[src/rtl/morse_key_decoder.sv]
// Morse key decoder: times key presses in 1 ms ticks, classifies each press
// as a dot or a dash, and emits a completed character once the key has been
// released for the letter-gap timeout.
module morse_key_decoder #(
  parameter int DASH_MS = 300,
  parameter int GAP_MS  = 1000,
  parameter int MAX_SYM = 5,
  parameter int CNT_W   = 12
) (
  input  logic       clk,
  input  logic       rst,
  input  logic       enable,
  input  logic       OnemsTimeOut,
  input  logic       key,
  output logic       sym_valid,
  output logic [2:0] sym_len,
  output logic [4:0] sym_bits,
  output logic       sym_err,
  output logic       busy
);

  typedef enum logic [1:0] {IDLE, PRESS, GAP, EMIT} stateT;

  localparam logic [CNT_W-1:0] CNT_MAX  = '1;
  localparam logic [CNT_W-1:0] DASH_LIM = CNT_W'(DASH_MS);
  localparam logic [CNT_W-1:0] GAP_LIM  = CNT_W'(GAP_MS);
  localparam logic [2:0]       MAX_LEN  = 3'(MAX_SYM);

  stateT            state;
  logic             keyQ;
  logic [CNT_W-1:0] dur;
  logic [CNT_W-1:0] gap;
  logic [2:0]       len;
  logic [4:0]       bits;
  logic             err;

  logic             rise;
  logic             fall;
  logic             elem;
  logic [CNT_W-1:0] durNext;
  logic [CNT_W-1:0] gapNext;

  assign rise    = key & ~keyQ;
  assign fall    = ~key & keyQ;
  assign elem    = (dur >= DASH_LIM);
  assign durNext = (dur == CNT_MAX) ? dur : dur + 1'b1;
  assign gapNext = (gap == CNT_MAX) ? gap : gap + 1'b1;

  // Single FSM: edge detection, press/gap timing, element accumulation and
  // registered character output all advance together on each clock.
  always_ff @(posedge clk) begin
    if (rst || !enable) begin
      state     <= IDLE;
      keyQ      <= 1'b0;
      dur       <= '0;
      gap       <= '0;
      len       <= '0;
      bits      <= '0;
      err       <= 1'b0;
      sym_valid <= 1'b0;
      sym_len   <= '0;
      sym_bits  <= '0;
      sym_err   <= 1'b0;
      busy      <= 1'b0;
    end else begin
      keyQ      <= key;
      sym_valid <= 1'b0;
      case (state)
        IDLE: begin
          if (rise) begin
            state <= PRESS;
            dur   <= '0;
            busy  <= 1'b1;
          end
        end
        PRESS: begin
          if (fall) begin
            if (len < MAX_LEN) begin
              bits <= {bits[3:0], elem};
              len  <= len + 3'd1;
            end else begin
              err <= 1'b1;
            end
            gap   <= '0;
            state <= GAP;
          end else if (OnemsTimeOut) begin
            dur <= durNext;
          end
        end
        GAP: begin
          if (rise) begin
            state <= PRESS;
            dur   <= '0;
          end else if (OnemsTimeOut) begin
            gap <= gapNext;
            if (gapNext == GAP_LIM) begin
              state     <= EMIT;
              busy      <= 1'b0;
              sym_valid <= 1'b1;
              sym_len   <= len;
              sym_bits  <= bits;
              sym_err   <= err;
            end
          end
        end
        EMIT: begin
          len  <= '0;
          bits <= '0;
          err  <= 1'b0;
          dur  <= '0;
          gap  <= '0;
          if (rise) begin
            state <= PRESS;
            busy  <= 1'b1;
          end else begin
            state <= IDLE;
          end
        end
        default: state <= IDLE;
      endcase
    end
  end

endmodule

[config.mk]
export PLATFORM = asap7
export DESIGN_NAME = morse_key_decoder
export DESIGN_NICKNAME = d
export VERILOG_FILES = /design/src/rtl/morse_key_decoder.sv
export SDC_FILE = /design/constraint.sdc
export NUM_CORES = 1
export LEC_CHECK = 0
export ABC_AREA = 1
export BUFFER_PORTS_ARGS = -buffer_cell BUFx2_ASAP7_75t_R
export CORE_ASPECT_RATIO = 1.4
export CORE_MARGIN = 0.5
export CORE_UTILIZATION = 40
export CORNER = BC
export CTS_BUF_LIST = BUFx16f_ASAP7_75t_R
export CTS_CLUSTER_SIZE = 14
export DETAILED_ROUTE_END_ITERATION = 6
export PLACE_DENSITY_LB_ADDON = 0.2
export SLEW_MARGIN = 15
export SYNTH_ARGS = -nofsm -noshare
export SYNTH_HDL_FRONTEND = slang
export SYNTH_SLANG_ARGS = --single-unit
[constraint.sdc]
# times in ps, capacitances in fF
create_clock -name clk -period 275 [get_ports clk]
set_clock_uncertainty 5 [all_clocks]
set_input_delay 55 -clock clk [delete_from_list [all_inputs] [get_ports clk]]
set_output_delay 55 -clock clk [all_outputs]
set_load 5 [all_outputs]
# Word level (Yosys, flattened, before mapping)
# Cells that the tools add are included.
[word_totals]
wordCells = 92
input_bits = 5
output_inout_bits = 11
reg_bits = 47
[classes]
bitwise_logic = 7
n_mux = 32
n_eq_ne = 20
n_addsub = 3
n_lt_le_gt_ge = 2
n_reduce_logical = 16
[op_table]
columns = ["cell", "count"]
rows = [
  ["two-way mux 12 bit", 8],
  ["case mux 12 bit (3 select lines)", 2],
  ["adder 12 x 1 -> 12 bit, second input constant", 2],
  ["== test 12 bit, second input constant", 2],
  ["inequality test 2 bit, second input constant", 10],
  ["AND reduction 4 bit", 4],
  ["== test 12 x 10 -> 1 bit, second input constant", 1],
  ["greater-or-equal comparator 12 x 9 -> 1 bit, second input constant", 1],
  ["two-way mux 2 bit", 5],
  ["two-way mux 5 bit", 2],
  ["case mux 5 bit (2 select lines)", 1],
  ["two-way mux 1 bit", 8],
  ["case mux 2 bit (4 select lines)", 1],
  ["two-way mux 3 bit", 2],
  ["inequality test 3 bit, second input constant", 2],
  ["case mux 3 bit (2 select lines)", 1],
  ["AND reduction 3 bit", 2],
  ["inverter 1 bit", 5],
  ["AND reduction 5 bit", 1],
  ["== test 2 bit, second input constant", 2],
  ["inequality test 2 x 1 -> 1 bit, second input constant", 2],
  ["case mux 1 bit (2 select lines)", 2],
  ["nonzero test 2 bit", 2],
  ["OR reduction 2 bit", 2],
  ["9 further kinds", 10],
]

# Depth between registers and ports, before layout
# Gate-level depths: netlist of run 1.
[depth]
ltp_word = 7
ltp_mapped = 13
mapped_depth_nobuf = 12

# Least setup slack after synthesis of run 1
# Ideal clock, no wire load.
[synth_timing]
kind = "register -> register"
startpoint = "register gap[0]"
endpoint = "register sym_bits[0]"
stages_incl_launch_ff = 12
required_time_ps = 254.7
arrival_time_ps = 231.1
n_path_buf = 1
period_less_slack_ps = 251.4
setup_ps = 15.3
path_slack_ps = 23.6
cell_sequence = "DFFHQNx1 -> NOR2x2 -> NAND2x2 -> NOR2x2 -> XOR2x2 -> NOR3x2 -> NAND2x1 -> NOR2x1 -> NAND2x2 -> BUFx6f -> OAI21x1 -> NOR2x2"
[synth_via]
elab_chain_len = 4
elab_cells_between_ends = 5
cone_classes = "add/sub (1); eq/ne (2); mux (1); reduce/logical (1)"
[synth_lines]
columns = ["item", "line", "text"]
rows = [
  ["from (decl)", "32", "logic [CNT_W-1:0] gap;"],
  ["from (signal assigned)", "95", "gap <= gapNext;"],
  ["adder 12 x 1 -> 12 bit / == test 12 bit (equally long branches)", "47", "assign gapNext = (gap == CNT_MAX) ? gap : gap + 1'b1;"],
  ["two-way mux 12 bit (*)", "47", ""],
  ["== test 12 x 10 -> 1 bit (*)", "96", "if (gapNext == GAP_LIM) begin"],
  ["AND reduction 4 bit (no line) (*)", "n/a", ""],
  ["to (signal assigned)", "101", "sym_bits <= bits;"],
  ["to (decl)", "17", "output logic [4:0] sym_bits,"],
]
# Mark *: on every way between the ends. The rest lies on a longest branch, timed or not.
# A chain may end at the register's enable or synchronous reset.

# Worst setup path after layout of run 1
[layout_timing]
startpoint = "register gap[1]"
endpoint = "register sym_err"
[layout_via]
elab_chain_len = 4
elab_cells_between_ends = 5
cone_classes = "add/sub (1); eq/ne (2); mux (1); reduce/logical (1)"
[layout_lines]
columns = ["item", "line", "text"]
rows = [
  ["adder 12 x 1 -> 12 bit / == test 12 bit (equally long branches)", "47", ""],
  ["two-way mux 12 bit (*)", "47", ""],
  ["== test 12 x 10 -> 1 bit (*)", "96", ""],
  ["AND reduction 4 bit (no line) (*)", "n/a", ""],
  ["to (signal assigned)", "102", "sym_err <= err;"],
  ["to (decl)", "18", "output logic sym_err,"],
]
# Marked as above.

==> impl_metrics.toml, run 1 <==
[clocking]
clk_pin_slew_worst_paths_ps = 11
cts_setup_buffers = 0
h-tree-depth = 2
cts_tree = "built"
cts_max_path_buffers = 2
holdBufCountCts = 0
clk_latency_ps = 33
clockRootBuffer = "BUFx16f"
clock_sinks = 47
cts_inserted_buffers = 5
post_cts_resized = 0

[global_routing]
grt_pass1_wl_um = 1110
first_global_vias = 2532
grt_use_m2_pct = 14.8
gr-usage-m3_pct = 15.4
grt_util_m4_pct = 1.92
grt_max_degree = 20
top_usage_layer = "M3"
grt_usage_pct = 7.15
grt-ovfl-total = 0

[placement]
dpl.hpwl_um = 499
placed_area_um2 = 44.7
numPortBuffers = 15
place.gp.congestion = 0.547
dpl.cell_count = 443

[routing]
first_iter_violations = 56
wirelength_um = 661
post_drt_wl_per_cell_um = 1.47
drtAntennaViolNets = 0
num_vias = 2621
drc = 0
viasPerCell = 5.81
drt-pass1-iter-count = 2

[yosys]
syn_area_um2 = 41.3
synth_warnings = 1
yosysTopAreaCellShare_pct = 33.2
synth_flop_cell = "DFFHQNx1"
synthesis.nets = 348
synth_seq_cells = 47
yosys.cell_types.count = 26
synth_seq_area_share_pct = 33.2
syn_inst = 343
yosys.area.top_type = "DFFHQNx1"
synth.area.top_cells = "DFFHQNx1, INVx1, NOR2x1"
async_flop_share_pct = 0
syn_area_per_cell_um2 = 0.121

[finish]
post-route-cell-area_um2 = 46.8
area_delta_synth_final_pct = 13.3
instances_no_fill = 451
final_common_cell = "INVx1"
drive_gt1_share_pct = 31.4
fin_nets = 367
n_antenna_cell = 0
layout_common_cells = "INVx1, DFFHQNx1, NOR2x1"

[sta]
worst_pin_slew_ps = 57.4
final-setup-viol-count = 0
slew_headroom_pct = 82.1
slew_viol_final = 0
finalHoldViolations = 0
layout_min_cycle_time_ps = 258
fmax_ghz = 3.87
rsz0062_at_grt = "no"
finalSetupTns_ps = 0
min_period_over_period_pct = 93.9
timing.hold.ws_ps = 28.4

[floorplan]
floorplan.initialDensity_pct = 40.8
io_pins = 16
rows = 44
dieArea_um2 = 125
core_area_um2 = 101
die_h_um = 13.0
die_w_um = 9.59

[critical_path]
worst_ep_required_time_ps = 293
critPathLaunchType = "register"
crit_type = "reg2reg"
arrival_ps = 276
worst-path-max-fanout = 10
end_kind = "register"

[job]
cap_violations = 0

[pwr]
power_leakage_nw = 30.3
ir_worst_vdd_mv = 4.22
powerDensity_mw_per_mm2 = 12700

[status]
status = "finished clean"

[worst_hold_path]
min-delay-path-class = "in2reg"
[synth_stat cells, types with 3 or more instances]
library cell,instances
BUFx6f,3
OAI21x1,15
NOR2x2,12
AO32x1,12
AND2x2,30
NAND3x1,5
AOI21x1,14
XOR2x2,9
AND3x1,14
AO21x1,21
OA21x2,15
AND2x4,10
DFFHQNx1,47
OR4x1,4
NOR2x1,32
NAND2x1,19
NAND2x2,3
BUFx2,7
INVx1,64
[path summary, 6_finish.rpt]
| check | endpoint | slack (ps) | cells after the start | from |
|---|---|---|---|---|
| worst max-delay path | sym_err | 17 | 11 | gap[1] |
| worst min-delay path | keyQ | 28 | 2 | enable |
| worst max register to register | sym_err | 17 | 11 | gap[1] |
| worst min register to register | dur[1] | 43 | 3 | dur[1] |
[through the flow]
| stage | power [mW] | worst slack, ps | util [%] |
|---|---|---|---|
| 5_1_grt | 0.610 | 7.15 | 46.2 |
| 4_1_cts | 0.600 | 17.5 | 46.2 |
| 2_1_floorplan | 0.302 | 23.6 | - |
| 3_5_place_dp | 0.307 | 14.9 | 44.1 |
| 6_report | 0.596 | 16.7 | 46.2 |
| 3_3_place_gp | 0.307 | 17.4 | 44.1 |
[where the power goes]
| part | total [mW] | switching, mW | internal, mW |
|---|---|---|---|
| clock | 0.296 | 0.121 | 0.176 |
| sequential | 0.262 | 0.00168 | 0.260 |
| combinational | 0.0376 | 0.0247 | 0.0129 |
| total | 0.596 | 0.147 | 0.449 |
[sequential cells by signal (all words and copies together), names as in the netlist, 2 cells and up]
register  count
sym_len       3
dur          12
bits          5
len           3
sym_bits      5
gap          12
state         2
[kinds of logic (layout without fill, tap and decap cells)]
family          after synthesis  in the layout  share of synthesized area, %
simple gates                133            133                          33.6
compound gates               79             79                          20.4
buf+inv                      75             95                          9.35
flops                        47             47                          33.2
xor+xnor                      9              9                          3.49
[worst max-delay path, cell delays in order (launching register included)]
cell      delay [ps]
DFFHQNx1          48
NOR2x2            21
NAND2x2           19
NOR2x2            22
XOR2x2            34
NOR3x2            12
NAND2x1           16
NOR2x1            14
NAND2x2           11
BUFx3             24
OAI21x1           13
NOR2x2             8
[layout make-up]
class / instances / area [µm²]
Sequential cell: 47 / 13.7
Tap cell: 88 / 2.57
Inverter: 64 / 2.80
Timing Repair Buffer: 23 / 1.85
Multi-Input combinational cell: 221 / 23.8
Clock inverter: 3 / 0.539
Clock buffer: 5 / 1.60
Fill cell: 526 / 54.5
[per-layer routing]
layer,vias up,wire length (µm)
M2,1419,262
M1,1124,-
M3,64,354
M4,14,29
M6,0,0
M7,-,0
M5,0,14
No activity file was read; power rests on OpenSTA's default activity.
==> inputs of run 2 (changes only) <==
--- a/config.mk
+++ b/config.mk
@@ -15,4 +15,5 @@
 export CTS_CLUSTER_SIZE = 14
 export DETAILED_ROUTE_END_ITERATION = 6
+export HOLD_SLACK_MARGIN = 5.0
 export PLACE_DENSITY_LB_ADDON = 0.2
 export SLEW_MARGIN = 15
==> constraint.sdc (replaced) <==
# times in ps, capacitances in fF
create_clock -name clk -period 275 [get_ports clk]
set_clock_uncertainty 5 [all_clocks]
set_input_delay 82.5 -clock clk [delete_from_list [all_inputs] [get_ports clk]]
set_output_delay 82.5 -clock clk [all_outputs]
set_load 5 [all_outputs]
==> impl_metrics.toml, run 2 (synthesis gave the netlist of run 1 again) <==
[critical_path]
critPathLaunchType = "register"
r2r_slack_ps = 25
timing.rr.end = "sym_bits[2]"
worst_ep_required_time_ps = 294
crit_type = "reg2reg"
end_kind = "register"
arrival_ps = 268
worst-path-max-fanout = 10
reg2reg_depth = 11
crit-reg2reg-launch = "gap[3]"

[clocking]
clock_sinks = 47
cts_inserted_buffers = 5
cts_tree = "built"
cts_max_path_buffers = 2
clk_pin_slew_worst_paths_ps = 10
h-tree-depth = 2
clk_latency_ps = 33
cts_setup_buffers = 0
holdBufCountCts = 0
post_cts_resized = 0
clockRootBuffer = "BUFx16f"

[finish]
layout_common_cells = "INVx1, DFFHQNx1, NOR2x1"
area_delta_synth_final_pct = 13.9
post-route-util_pct = 46.4
final_common_cell = "INVx1"
drive_gt1_share_pct = 31.9
reg_top3 = "dur: 12 flops, gap: 12 flops"
post-route-cell-area_um2 = 47.1
n_antenna_cell = 0
fin_nets = 371

[pwr]
ir_worst_vdd_mv = 5.45
powerDensity_mw_per_mm2 = 12900
seqPwrFrac_pct = 43.3
power.switching_mw = 0.131
switching_share_pct = 21.7
power_leakage_nw = 30.9
total_power_mw = 0.605
p_comb_share_pct = 6.2
p_int_mw = 0.474
p_clk_share_pct = 50.4

[routing]
wirelength_um = 636
drt-pass1-iter-count = 4
drtAntennaViolNets = 0
first_iter_violations = 35
viasPerCell = 5.64
wl_m3_um = 335
wl_m2_um = 267
m4WireLength_um = 20
post_drt_wl_per_cell_um = 1.40
drc = 0
num_vias = 2568

[global_routing]
grt_usage_pct = 6.94
grt_pass1_wl_um = 1100
grt-ovfl-total = 0
grt_max_degree = 17
first_global_vias = 2561

[placement]
numPortBuffers = 15
dpl.hpwl_um = 498
place.gp.congestion = 0.545
placed_area_um2 = 45.0

[sta]
min_period_over_period_pct = 90.8
slew_viol_final = 0
rsz0062_at_grt = "no"
finalHoldViolations = 0
final-setup-viol-count = 0
fmax_ghz = 4.01
worst_pin_slew_ps = 54.5
slew_headroom_pct = 83.0
timing.hold.ws_ps = 41.0
layout_min_cycle_time_ps = 250
finalSetupTns_ps = 0

[floorplan]
core_area_um2 = 101
die_h_um = 13.0
rows = 44
die_w_um = 9.59
io_pins = 16
floorplan.initialDensity_pct = 40.8
dieArea_um2 = 125

[worst_hold_path]
hold_depth = 3
hp-start = "err"
min_to = "sym_err"
min-delay-path-class = "reg2reg"

[job]
cap_violations = 0

[status]
status = "finished clean"
## run 2: worst max path at each step
stage	slack, ps	startpoint	end
4_1_cts	23	gap[3]	sym_bits[2]
3_5_place_dp	20	gap[3]	sym_bits[2]
3_3_place_gp	22	key	dur[7]
5_1_grt	15	gap[3]	sym_bits[1]
2_1_floorplan	24	gap[0]	sym_bits[0]
6_report	25	gap[3]	sym_bits[2]
## run 2: final cells by class
type / count / area, µm²
inverters: 64 / 2.80
multi-input cells: 221 / 23.8
clock buffers: 6 / 1.92
well taps: 88 / 2.57
fillers: 518 / 54.3
flip-flops and latches: 47 / 13.7
repair buffers: 27 / 2.20
clock inverters: 2 / 0.102
## run 2: power groups by stage
stage	registers, mW	clock network (mW)	logic (mW)
global route	0.262	0.317	0.0399
CTS	0.263	0.309	0.0382
floorplan	0.269	0	0.0332
global placement	0.269	0	0.0383
finish	0.262	0.305	0.0378
detailed placement	0.269	0	0.0381
## run 2: per-layer routing
metal / GRT usage [%] / up-vias / share of wire, %
M7: 0 / - / 0
M6: 0 / 0 / 0
M5: 2.17 / 0 / 2.0
M4: 1.62 / 12 / 3.1
M3: 15.0 / 56 / 53
M2: 14.7 / 1368 / 42
M1: - / 1132 / -
## run 2: critical path, stage by stage, from the launching register on
cell      delay [ps]
DFFHQNx1          48
NOR2x2            18
NAND2x2           16
NOR2x2            21
XOR2x2            34
NOR3x2            11
NAND2x1           15
NOR2x1            14
NAND2x2           11
BUFx3             23
OAI21x1           13
NOR2x2             8
## run 2: through the flow
stage,cells,setup slack [ps]
global placement,447,21.6
floorplan,343,23.6
CTS,455,23.2
detailed placement,447,20.4
finish,455,25.4
global route,455,14.5
==> inputs of run 3 (changes only) <==
Settings changed: CTS_BUF_LIST BUFx16f_ASAP7_75t_R to BUFx4_ASAP7_75t_R BUFx8_ASAP7_75t_R BUFx16f_ASAP7_75t_R.
==> impl_metrics.toml, run 3 (synthesis gave the netlist of run 1 again) <==
[sta]
fmax_ghz = 3.98
finalHoldViolations = 0
slew_viol_final = 0
layout_min_cycle_time_ps = 251
final-setup-viol-count = 0
finalSetupTns_ps = 0
slew_headroom_pct = 83.1
rsz0062_at_grt = "no"
worst_pin_slew_ps = 54.1
timing.hold.ws_ps = 42.0
min_period_over_period_pct = 91.3

[finish]
area_delta_synth_final_pct = 11.4
fin_nets = 371
n_antenna_cell = 0
layout_common_cells = "INVx1, DFFHQNx1, NOR2x1"
final_common_cell = "INVx1"
reg_top3 = "dur: 12 flops, gap: 12 flops"
drive_gt1_share_pct = 32.2

[routing]
post_drt_wl_per_cell_um = 1.39
drc = 0
first_iter_violations = 41
drt-pass1-iter-count = 2
viasPerCell = 5.67
drtAntennaViolNets = 0
num_vias = 2581
wirelength_um = 634

[floorplan]
dieArea_um2 = 125
io_pins = 16
die_h_um = 13.0
die_w_um = 9.59
floorplan.initialDensity_pct = 40.8
rows = 44
core_area_um2 = 101

[critical_path]
crit_type = "reg2reg"
critPathTopFamily = "simple AND/OR/NAND/NOR gates"
worst-path-max-fanout = 10
worst_ep_required_time_ps = 306
end_kind = "register"
critical_path.cell_chain = "NOR2x1 > NAND2x1 > NOR2x2 > XOR2x2 > NOR3x2 > NAND2x1 > NOR2x1 > NAND2x2 > BUFx3 > OAI21x1 > NOR2x2"
cp_slowest_stage_delay_ps = 47
arrival_ps = 282
crit_buf_inv = 1
critPathSlowestCell = "DFFHQNx1"
critPathLaunchType = "register"

[global_routing]
grt-ovfl-total = 0
grt_max_degree = 17
first_global_vias = 2560
grt_usage_pct = 6.89
grt_pass1_wl_um = 1090

[clocking]
cts_max_path_buffers = 2
cts_inserted_buffers = 5
clock_sinks = 47
clk_latency_ps = 44
clockRootBuffer = "BUFx4"
holdBufCountCts = 0
cts_tree = "built"
cts_setup_buffers = 0
post_cts_resized = 0
clk_pin_slew_worst_paths_ps = 20
h-tree-depth = 2

[worst_hold_path]
min-delay-path-class = "reg2reg"

[status]
status = "finished clean"

[job]
cap_violations = 0

[pwr]
power_leakage_nw = 29.7
ir_worst_vdd_mv = 3.75
powerDensity_mw_per_mm2 = 10200

[placement]
place.gp.congestion = 0.545
dpl.hpwl_um = 498
numPortBuffers = 15
-- run 3: cell type report --
cell class / count / area, µm²
Clock buffer: 7 / 0.933
Multi-Input combinational cell: 221 / 23.8
Fill cell: 526 / 55.3
Tap cell: 88 / 2.57
Clock inverter: 1 / 0.0583
Timing Repair Buffer: 27 / 2.20
Inverter: 64 / 2.80
Sequential cell: 47 / 13.7
-- run 3: path summary, 6_finish.rpt --
path | startpoint | end | slack, ps | depth (start not counted)
worst max register to register | gap[4] | sym_bits[2] | 24 | 11
worst min-delay path | err | sym_err | 42 | 3
worst min register to register | err | sym_err | 42 | 3
worst max-delay path | gap[4] | sym_bits[2] | 24 | 11
-- run 3: where the power goes --
group,switching [mW],leakage [nW],internal [mW]
combinational,0.0246,21.1,0.0132
clock,0.0869,0.815,0.0861
sequential,0.00166,7.75,0.257
-- run 3: stage by stage --
step           power [mW]  setup WS, ps  util (%)  cell area [µm²]  std cells
6_report            0.470          23.9      45.4             46.0        455
5_1_grt             0.482          12.5      45.4             46.0        455
3_3_place_gp        0.308          21.6      44.4             45.0        447
4_1_cts             0.474          22.8      45.4             46.0        455
2_1_floorplan       0.302          23.6         -             41.3        343
3_5_place_dp        0.308          20.4      44.4             45.0        447
-- run 3: worst reg2reg max path, delay by kind of cell (launching register included) --
kind	cells	stage delay [ps]
compound gates	1	14
buf+inv	1	23
simple gates	8	120
xor+xnor	1	35
flops	1	47
-- run 3: routing by layer --
metal	vias to the layer above	track usage, %	wire length (µm)
M7	-	0	0
M3	60	14.9	336
M2	1377	14.8	261
M6	0	0	0
M1	1132	-	-
M4	12	1.42	22
M5	0	2.07	14
